File: src/rtl/shift_deserializer.sv
// shift_deserializer
//   Serial-in/parallel-out receiver. Reassembles N-bit words from a framed
//   serial bit stream, MSB first or LSB first, and presents each word on a
//   valid/ready output port.
//
// Parameters
//   N          word width in bits (N >= 1)
//   MSB_FIRST  1: first received bit lands in data_out[N-1]; 0: in data_out[0]
//
// Ports
//   clock        in   rising-edge clock
//   reset        in   synchronous, active-high reset
//   bit_in       in   serial data bit
//   bit_valid    in   bit_in is sampled on this edge
//   bit_start    in   with bit_valid: this bit is the first bit of a word
//   data_out     out  assembled word, stable while out_valid=1
//   out_valid    out  data_out holds an unconsumed word
//   out_ready    in   consumer accepts the word when out_valid && out_ready
//   busy         out  partial word in progress
//   overrun      out  1-cycle pulse: completed word dropped, output still full
//   frame_error  out  1-cycle pulse: bit_start arrived mid-word
module shift_deserializer #(
    parameter int unsigned N         = 8,
    parameter bit          MSB_FIRST = 1'b1
) (
    input  logic         clock,
    input  logic         reset,
    input  logic         bit_in,
    input  logic         bit_valid,
    input  logic         bit_start,
    output logic [N-1:0] data_out,
    output logic         out_valid,
    input  logic         out_ready,
    output logic         busy,
    output logic         overrun,
    output logic         frame_error
);

    localparam int unsigned     CntW    = $clog2(N + 1);
    localparam logic [CntW-1:0] CntFull = CntW'(N);

    typedef enum logic [0:0] {StIdle, StShift} state_e;

    state_e          state_q;
    logic [N-1:0]    sr_q;
    logic [CntW-1:0] cnt_q;

    logic [N-1:0]    sr_ins;
    logic [CntW-1:0] cnt_next;
    logic            accept;
    logic            restart;
    logic            complete;

    // Shift register contents once the current bit has been inserted.
    generate
        if (N == 1) begin : g_single
            assign sr_ins = bit_in;
        end else if (MSB_FIRST) begin : g_msb
            assign sr_ins = {sr_q[N-2:0], bit_in};
        end else begin : g_lsb
            assign sr_ins = {bit_in, sr_q[N-1:1]};
        end
    endgenerate

    always_comb begin
        // Bits outside a frame are ignored unless they open a new one.
        accept   = bit_valid && (bit_start || (state_q == StShift));
        restart  = bit_valid && bit_start && (state_q == StShift);
        cnt_next = bit_start ? CntW'(1) : cnt_q + CntW'(1);
        complete = accept && (cnt_next == CntFull);
    end

    assign busy = (state_q == StShift);

    always_ff @(posedge clock) begin
        if (reset) begin
            state_q     <= StIdle;
            sr_q        <= '0;
            cnt_q       <= '0;
            data_out    <= '0;
            out_valid   <= 1'b0;
            overrun     <= 1'b0;
            frame_error <= 1'b0;
        end else begin
            overrun     <= 1'b0;
            frame_error <= restart;

            // A restart simply reseeds the count; the stale partial bits are
            // shifted out before the new word can complete.
            if (accept) begin
                sr_q <= sr_ins;
                if (complete) begin
                    state_q <= StIdle;
                    cnt_q   <= '0;
                end else begin
                    state_q <= StShift;
                    cnt_q   <= cnt_next;
                end
            end

            // A completion may reuse the output slot on the same edge it is drained.
            if (complete) begin
                if (!out_valid || out_ready) begin
                    data_out  <= sr_ins;
                    out_valid <= 1'b1;
                end else begin
                    overrun <= 1'b1;
                end
            end else if (out_valid && out_ready) begin
                out_valid <= 1'b0;
            end
        end
    end

endmodule

File: config.mk
export PLATFORM = asap7
export DESIGN_NAME = shift_deserializer
export DESIGN_NICKNAME = d
export VERILOG_FILES = /design/src/rtl/shift_deserializer.sv
export SDC_FILE = /design/constraint.sdc
export NUM_CORES = 1
export LEC_CHECK = 0
export ABC_AREA = 1
export BUFFER_PORTS_ARGS = -buffer_cell BUFx3_ASAP7_75t_R
export CAP_MARGIN = 30
export CORE_AREA = 1.5 1.5 8.1 6.7
export CORNER = BC
export DETAILED_ROUTE_END_ITERATION = 12
export DIE_AREA = 0 0 9.6 8.2
export GPL_ROUTABILITY_DRIVEN = 0
export PLACE_DENSITY = 0.7
export SYNTH_ARGS = -nofsm -noshare
export SYNTH_HDL_FRONTEND = slang
export SYNTH_SLANG_ARGS = --single-unit
File: constraint.sdc
# times in ps, capacitances in fF
create_clock -name clock -period 190 [get_ports clock]
set_input_delay 28.5 -clock clock [delete_from_list [all_inputs] [get_ports clock]]
set_output_delay 28.5 -clock clock [all_outputs]
set_load 5 [all_outputs]
==> run summary, run 1 <==
status = completed
fill count = 165
Hold WS = 5.406 ps
CP Data Required Time = 215 ps
vias = 967
Static Leak = 11.13 nW
critical path, cell by cell = AOI21x1 -> NAND3x1 -> OAI21x1 -> AOI21x1
Max FO, Critical Path = 9
Starting Density = 48.50%
post-synthesis register bit count = 23
WS Path Type = flip-flop to flip-flop
die span in y = 8.200 um
Setup TNS = 0 ps
CTS tree = done
clock tree buffer depth = 2
Root Driver = BUFx2
fin crit share = 76.53%
n_diodes = 0
Synth top cells by count = INVx1 (26), DFFHQNx1 (23), OA21x2 (19)
arrival time worst endpoint = 171 ps
Worst VDD drop = 4.266 mV
post-cts resize count = 0
Non-Filler Cell Area, Final = 18.33 um^2
critical path's largest stage delay = 52 ps
critical path startpoint category = flip-flop
first-pass GRT wire length = 414 um
insertion delay to the later sink of the worst-skew pair = 35 ps
drt wl/cell = 1.391 um
Detail Route Antenna Nets = 0
HP Class = input port to flip-flop
Max-Cap Viols = 0
CTS Sinks = 23
Final Critical Period = 145.4 ps
fraction of final layout cells with drive strength greater than 1 = 34.78%
vias per cell = 5.557
Least-Margin Pin Slew = 77.99 ps
Core ar. = 32.02 um^2
Setup crit end kind = flip-flop
count leader, synth = INVx1
Post-CTS Setup Repair Bufs = 0
Yosys top cell area share = 43.19%
final core occ = 57.24%
ys async rst share = 0%
drt initial violations = 2
# DRC = 0
yosys warns = 1
relative slew slack = 75.63%
vias in the first global route = 919
largest net degree at the start of global routing = 13
FMAX = 6.877 GHz
unrepaired setup endpoints after global routing = no
Die ar. = 78.72 um^2
CTS buffer count = 3
Layout area overhead = 18.03%
hpwl dp = 195.5 um
CP most frequent cell = AOI21x1
CTS Hold Bufs = 0
synth top area cells = DFFHQNx1 (43%), OA21x2 (12%), NAND3x1 (9.3%)
Ports = 18
row count = 18
DP Area = 18.04 um^2
total global-route track usage = 4.115%
fin nets = 145
clock skew = 2.831 ps
chip width = 9.600 um
CP max stage cell = DFFHQNx1
cell taking the most area after synthesis = DFFHQNx1
Synth cell types = 16
Power per Cell Area = 17190 mW/mm^2
synthesized net count = 124
Post-Synthesis Cells = 118
Hold Vio Cnt, Final = 0
Clock H-tree levels = 1
Final setup viols = 0
DRT Pass-1 Iters = 2
clk slew on worst S/H paths = 26 ps
IO buf count = 17
Avg Cell Area, Syn = 0.1316 um^2
Synth Cell Area = 15.53 um^2
ys flop type = DFFHQNx1
final WL = 242 um
grt ovf = 0
max-slew violation count = 0
post-synthesis sequential area ratio = 43.19%
[area by class of cell]
class	count	area, um^2	area share [%]
Multi-Input combinational cell	63	7.246	39.54
Sequential cell	23	6.707	36.59
Inverter	28	1.283	7.001
Tap cell	36	1.050	5.728
Timing Repair Buffer	20	1.750	9.547
Clock buffer	4	0.2916	1.591
[worst paths after layout]
kind | startpoint | end | slack (ps) | cells past startpoint
setup / recovery | busy | data_out[2] | 45 | 4
hold / removal | reset | data_out[0] | 5 | 2
setup reg to reg | busy | data_out[2] | 45 | 4
hold reg to reg | data_out[7] | data_out[7] | 44 | 3
[worst max-delay path: cells and delay by family (launching register included)]
family           cells  cell delay (ps)
AND/OR/NAND/NOR      1               41
flip-flops           1               52
AO/OA/AOI/OAI        3               40
[cells in the final DEF (no fill, tap or decap), drive strengths merged]
cell type	instances
INV	28
BUF	24
DFFHQN	23
OA21	19
OAI21	9
AOI21	9
NAND3	9
NOR2	4
NAND2	4
AND3	4
AND2	2
NOR3	2
AO21	1
[per-stage QoR]
| stage | power [mW] | setup slack, ps | cells |
|---|---|---|---|
| floorplan | 0.2311 | 32.05 | 118 |
| CTS | 0.3169 | 44.39 | 174 |
| finish | 0.3151 | 44.60 | 174 |
| global placement | 0.2396 | 43.48 | 170 |
| detailed placement | 0.2402 | 40.97 | 170 |
| global route | 0.3237 | 37.25 | 174 |
[metal layers]
| layer | wire length (um) | GRT usage (%) |
|---|---|---|
| M2 | 103 | 9.082 |
| M7 | 0 | 0 |
| M4 | 16 | 2.215 |
| M6 | 0 | 0 |
| M5 | 13 | 1.565 |
| M3 | 109 | 7.431 |
[state kept, by name, indices dropped and copies added, names as in the netlist]
name / flops
sr_q: 7
frame_error: 1
cnt_q: 4
data_out: 8
out_valid: 1
overrun: 1
busy: 1
[power breakdown]
part	total, mW	internal (mW)	switching (mW)
Sequential	0.192	0.189	0.00325
Clock	0.0821	0.0283	0.0539
Combinational	0.0411	0.0185	0.0226
Total	0.315	0.235	0.0797
[kinds of logic after synthesis]
logic type             Yosys count  share of synthesized area, %
AND/OR/NAND/NOR                 25                         20.09
buffers and inverters           32                         10.14
flip-flops                      23                         43.19
AO/OA/AOI/OAI                   38                         26.57
Power figures use the tool's default switching activity.
==> run 2, diff against run 1 <==
==> constraint.sdc (replaced) <==
# times in ps, capacitances in fF
create_clock -name clock -period 140 [get_ports clock]
set_input_delay 21 -clock clock [delete_from_list [all_inputs] [get_ports clock]]
set_output_delay 21 -clock clock [all_outputs]
set_load 5 [all_outputs]
==> run 2 against run 1 <==
The run now ends with setup timing unresolved. Die area is the same. First-iteration DRC count grew to 4.0 times the previous value. Power grew 41%. Global-route usage grew 0.25 points. Routed wire length grew 15%. Clock-buffer cell count is the same. Non-clock buffer count grew 9. Setup slack lost 50 ps. Sequential cell count is the same. Cell area grew 6.5%. Via count grew 7.9%. Critical path type unchanged. Largest power group unchanged.
==> run summary, run 2 (synthesized netlist as in run 1, its figures left out) <==
DP Area = 18.65 um^2 (+3.4%)
critical path's largest stage delay = 49 ps (-3 ps)
CP Data Required Time = 169 ps (-47 ps)
vias per cell = 5.699 (+2.6%)
Design Power = 442.9 uW (+41%)
failing checks = setup timing
largest net degree at the start of global routing = 13 (unchanged)
Worst VDD drop = 5.567 mV (+31%)
total global-route track usage = 4.363% (+0.25 points)
CTS tree = done
CTS Hold Bufs = 0 (unchanged)
Least-Margin Pin Slew = 60.53 ps (-17.46 ps)
insertion delay to the later sink of the worst-skew pair = 36 ps (about the same)
Final Critical Period = 145.5 ps (+0.1117 ps)
worst reg-to-reg path cell count = 5 (+1)
row count = 18 (unchanged)
Starting Density = 48.50% (unchanged)
grt ovf = 0 (unchanged)
Detail Route Antenna Nets = 0 (unchanged)
drt wl/cell = 1.525 um (+9.6%)
die span in y = 8.200 um (unchanged)
leading cell types in the layout, fill and taps excluded = INVx1 (26), BUFx3 (24), DFFHQNx1 (23)
relative slew slack = 81.08% (+5.5 points)
Layout area overhead = 25.73%
hold wc startpoint = bit_in
Worst Setup Slack, final = -5.515 ps (-50.11 ps)
WL M4 = 19 um (+19%)
register-to-register setup slack = -6 ps (-50 ps)
status = complete, but fails checks
final WL = 279 um (+15%)
Max-Cap Viols = 0 (unchanged)
HP Class = input port to flip-flop
dpl ws = -2.355 ps (-43.32 ps)
Hold WS = 0.8854 ps (-4.521 ps)
Multi-input gate area = 7.363 um^2 (+1.6%)
chip width = 9.600 um (unchanged)
Hold Vio Cnt, Final = 0 (unchanged)
hpwl dp = 200 um (+2.3%)
CTS buffer count = 3 (unchanged)
CTS Sinks = 23 (unchanged)
n_diodes = 0 (unchanged)
Non-Filler Cell Area, Final = 19.52 um^2 (+6.5%)
Clock H-tree levels = 1 (unchanged)
most common cell after layout, fill and taps aside = INVx1
M2 Wirelength = 115 um (+12%)
Critical R2R Launch = busy
Hold Path Depth = 3 (+1)
Die ar. = 78.72 um^2 (unchanged)
Static Leak = 12.66 nW (+14%)
max-slew violation count = 0 (unchanged)
CP max stage cell = DFFHQNx1
IO buf count = 17 (unchanged)
Buf/Inv on CP = 2 (+2)
sink of the worst hold path = data_out[0]
max reg flops = 8 (unchanged)
Final setup viols = 22 (+22)
Top Registers = data_out (8), sr_q (7), cnt_q (4)
FMAX = 6.872 GHz (about the same)
Ports = 18 (unchanged)
arrival time worst endpoint = 174 ps (+3 ps)
FF-to-FF End = sr_q[3]
Setup crit end kind = flip-flop
final core occ = 60.97% (+3.7 points)
WL M3 = 136 um (+25%)
# DRC = 0 (unchanged)
WS Path Type = flip-flop to flip-flop
DRT Pass-1 Iters = 2 (unchanged)
unrepaired setup endpoints after global routing = yes
Storage cell area = 6.707 um^2 (unchanged)
drt initial violations = 8 (+6)
largest reg by FF count = data_out
critical path startpoint category = flip-flop
Root Driver = BUFx2
Core ar. = 32.02 um^2 (unchanged)
vias = 1043 (+7.9%)
fraction of final layout cells with drive strength greater than 1 = 40.14% (+5.4 points)
clock tree buffer depth = 2 (unchanged)
clk slew on worst S/H paths = 29 ps (+2 ps)
clock skew = 2.608 ps (-0.2228 ps)
vias in the first global route = 988 (+7.5%)
Max FO, Critical Path = 5 (-4)
fin nets = 154 (+6.2%)
fin crit share = 103.9% (+27 points)
fill count = 153 (-7.3%)
family with the most delay on the worst path = flip-flops
first-pass GRT wire length = 440 um (+6.3%)
Power per Cell Area = 22690 mW/mm^2 (+32%)
CP startpoint = busy
critical path, cell by cell = BUFx3 -> AOI21x1 -> BUFx3 -> OA21x2 -> OA21x2
[run 2: stage by stage]
step	setup TNS, ps	std cells
6_report	-60.09	183
4_1_cts	-9.328	180
5_1_grt	-135.4	183
3_3_place_gp	-1.263	175
2_1_floorplan	-154.6	118
3_5_place_dp	-13.34	175
[run 2: worst max path at each step]
stage	end	slack, ps	cells after the start
2_1_floorplan	data_out[0]	-16	5
3_3_place_gp	data_out[1]	-1	5
3_5_place_dp	data_out[1]	-2	5
4_1_cts	cnt_q[1]	-4	6
5_1_grt	sr_q[3]	-8	5
6_report	sr_q[3]	-6	5
[run 2: metal layers]
layer / vias up / part of all wire, % / GRT usage, %
M7: - / 0 / 0
M3: 45 / 49 / 8.670
M2: 555 / 41 / 9.425
M6: 0 / 0 / 0
M1: 431 / - / -
M5: 0 / 2.5 / 1.025
M4: 12 / 6.8 / 2.162
[run 2: cell type report]
cell class,instances,share of cell area (%)
clock buffer,4,1.494
inverter,28,6.572
multi-input combinational,63,37.71
sequential,23,34.35
tap,36,5.377
timing repair buffer,29,14.49
[run 2: where the power goes]
part | switching (mW) | internal [mW]
clock | 0.0759 | 0.0384
sequential | 0.00344 | 0.256
combinational | 0.0352 | 0.0339
total | 0.115 | 0.328
[run 2: worst min-delay path, delay by kind of cell]
family,cells,cell delay [ps]
simple gates,1,11
compound gates,1,7
buf+inv,1,11
[run 2: what timing repair did]
item,4_1_cts,5_1_grt
gates cloned,0,2
resized for setup,4,4
pin swaps,3,9
setup buffers,1,1
setup endpoints to repair,1,19
==> run 3, diff against run 2 <==
--- a/config.mk
+++ b/config.mk
@@ -8,12 +8,12 @@
 export ABC_AREA = 1
 export BUFFER_PORTS_ARGS = -buffer_cell BUFx3_ASAP7_75t_R
 export CAP_MARGIN = 30
-export CORE_AREA = 1.5 1.5 8.1 6.7
+export CORE_AREA = 1.5 1.5 7.7 6.4
 export CORNER = BC
 export DETAILED_ROUTE_END_ITERATION = 12
-export DIE_AREA = 0 0 9.6 8.2
+export DIE_AREA = 0 0 9.2 7.9
 export GPL_ROUTABILITY_DRIVEN = 0
-export PLACE_DENSITY = 0.7
+export PLACE_DENSITY = 0.78
 export SYNTH_ARGS = -nofsm -noshare
 export SYNTH_HDL_FRONTEND = slang
 export SYNTH_SLANG_ARGS = --single-unit
==> run 3 against run 2 <==
The run still ends with setup timing unresolved. Largest power group unchanged. Hold slack better by 4.4 ps. Sequential cell count did not move. Via count increased by 0.38%. Register-to-register slack improved by 5 ps. Global-route usage barely moved. Core utilization rose by 9.1 points. Clock power about the same. Non-clock buffer count grew 1. Setup slack better by 2.5 ps. First-iteration DRC count rose to 2.6 times the previous value.
==> run summary, run 3 (synthesized netlist as in run 1, its figures left out) <==
status = complete, but fails checks
failing checks = setup timing
# DRC = 0 (unchanged)
Max-Cap Viols = 0 (unchanged)
grt ovf = 0 (unchanged)
hpwl dp = 189.5 um (-5.3%)
clk slew on worst S/H paths = 28 ps (about the same)
WS Path Type = flip-flop to output port
leading cell types in the layout, fill and taps excluded = INVx1 (26), DFFHQNx1 (23), BUFx3 (22)
n_diodes = 0 (unchanged)
CTS tree = done
Ports = 18 (unchanged)
fin crit share = 102.2% (-1.8 points)
Non-Filler Cell Area, Final = 19.81 um^2 (+1.5%)
most common cell after layout, fill and taps aside = INVx1
Die ar. = 72.68 um^2 (-7.7%)
Final setup viols = 2 (-91%)
Root Driver = BUFx2
unrepaired setup endpoints after global routing = yes
Static Leak = 12.66 nW (about the same)
FF-to-FF End = data_out[3]
DRT Pass-1 Iters = 2 (unchanged)
CP Data Required Time = 119 ps (-50 ps)
Top Registers = data_out (8), sr_q (7), cnt_q (4)
Hold Vio Cnt, Final = 0 (unchanged)
DP Area = 18.59 um^2 (-0.31%)
Final Critical Period = 143.1 ps (-2.452 ps)
Clock H-tree levels = 1 (unchanged)
fill count = 152 (-0.65%)
relative slew slack = 80.64% (-0.45 points)
Detail Route Antenna Nets = 0 (unchanged)
worst reg-to-reg path cell count = 6 (+1)
total global-route track usage = 4.387% (+0.025 points)
Power per Cell Area = 22380 mW/mm^2 (-1.4%)
max reg flops = 8 (unchanged)
vias in the first global route = 949 (-3.9%)
row count = 17 (-1)
drt initial violations = 21 (+13)
chip width = 9.200 um (-4.2%)
Post-Layout Cell Count = 183 (unchanged)
vias per cell = 5.721 (+0.38%)
arrival time worst endpoint = 122 ps (-52 ps)
FMAX = 6.990 GHz (+1.7%)
fin nets = 156 (+1.3%)
largest reg by FF count = data_out
drt wl/cell = 1.383 um (-9.3%)
Worst VDD drop = 4.987 mV (-10%)
clock skew = 3.003 ps (+0.3950 ps)
Starting Density = 54.95% (+6.5 points)
Worst Setup Slack, final = -3.062 ps (+2.452 ps)
CTS buffer count = 3 (unchanged)
largest net degree at the start of global routing = 13 (unchanged)
hold wc startpoint = reset
die span in y = 7.900 um (-3.7%)
Layout area overhead = 27.60%
IO buf count = 17 (unchanged)
Max FO, Critical Path = 2 (-3)
Hold Path Depth = 3 (unchanged)
register-to-register setup slack = -0.1 ps (+5 ps)
clock tree buffer depth = 2 (unchanged)
sink of the worst hold path = cnt_q[1]
Setup crit end kind = output port
Placed Instances = 173 (-1.1%)
fraction of final layout cells with drive strength greater than 1 = 40.27% (+0.13 points)
final WL = 253 um (-9.3%)
CTS Sinks = 23 (unchanged)
Critical R2R Launch = cnt_q[1]
Core ar. = 28.26 um^2 (-12%)
insertion delay to the later sink of the worst-skew pair = 36 ps (about the same)
HP Class = input port to flip-flop
Least-Margin Pin Slew = 61.96 ps (+1.426 ps)
first-pass GRT wire length = 404 um (-8.2%)
max-slew violation count = 0 (unchanged)
vias = 1047 (+0.38%)
critical path startpoint category = flip-flop
## run 3: changes by cell type in the layout (fill, tap and decap cells not counted), sizes merged
cell  delta
BUF      +1
NOR3     +1
## run 3: report_power, final
part / leakage (nW) / internal, mW / switching (mW) / total [mW]
combinational: 8.72 / 0.0354 / 0.0353 / 0.0707
clock: 0.174 / 0.0384 / 0.0745 / 0.113
sequential: 3.76 / 0.256 / 0.00373 / 0.260
total: 12.7 / 0.330 / 0.114 / 0.443
## run 3: through the flow
stage               worst slack, ps  power (mW)  hold slack [ps]  utilization, %  TNS [ps]
finish                       -3.062      0.4434            5.309           70.12    -3.183
global route                 -8.647      0.4559            4.031           70.12    -40.41
CTS                          -3.272      0.4403           0.3438           67.54    -3.281
detailed placement           -3.690      0.3312            41.45           65.79    -28.02
global placement             -2.967      0.3305            41.27           65.79    -16.71
floorplan                    -16.18      0.3137            26.57               -    -154.6
## run 3: area by class of cell
cell class	count	area [um^2]	share of cell area, %
Timing Repair Buffer	30	2.945	14.86
Clock buffer	4	0.2916	1.472
Sequential cell	23	6.707	33.85
Inverter	28	1.283	6.475
Multi-Input combinational cell	64	7.596	38.34
Tap cell	34	0.9914	5.004
## run 3: worst max-delay path: stages (launching register included)
cell and delay, ps:
DFFHQNx1 51, INVx4 9, BUFx6f 13, BUFx6f 12
## run 3: what timing repair did
action	in CTS	in global routing
endpoints found under the setup margin	1	12
gates resized for setup	4	2
setup buffers	1	2
hold endpoints to repair	0	2
hold buffers	0	2
pin swaps	0	4
gates cloned	0	1
## run 3: worst max-delay path by stage
stage	from	endpoint	slack (ps)	depth (start not counted)
2_1_floorplan	busy	data_out[0]	-16	5
3_3_place_gp	cnt_q[1]	data_out[2]	-3	5
3_5_place_dp	cnt_q[1]	data_out[2]	-4	5
4_1_cts	busy	busy	-3	3
5_1_grt	busy	busy	-9	3
6_report	busy	busy	-3	3
## run 3: metal layers
layer  up-vias  routed length, um  share of wire (%)  GRT usage (%)
M6           0                  0                  0              0
M5           0                 11                4.3          1.648
M1         436                  -                  -              -
M7           -                  0                  0              0
M3          48                118                 47          8.627
M4          14                 24                9.5          2.304
M2         549                 99                 39          8.866
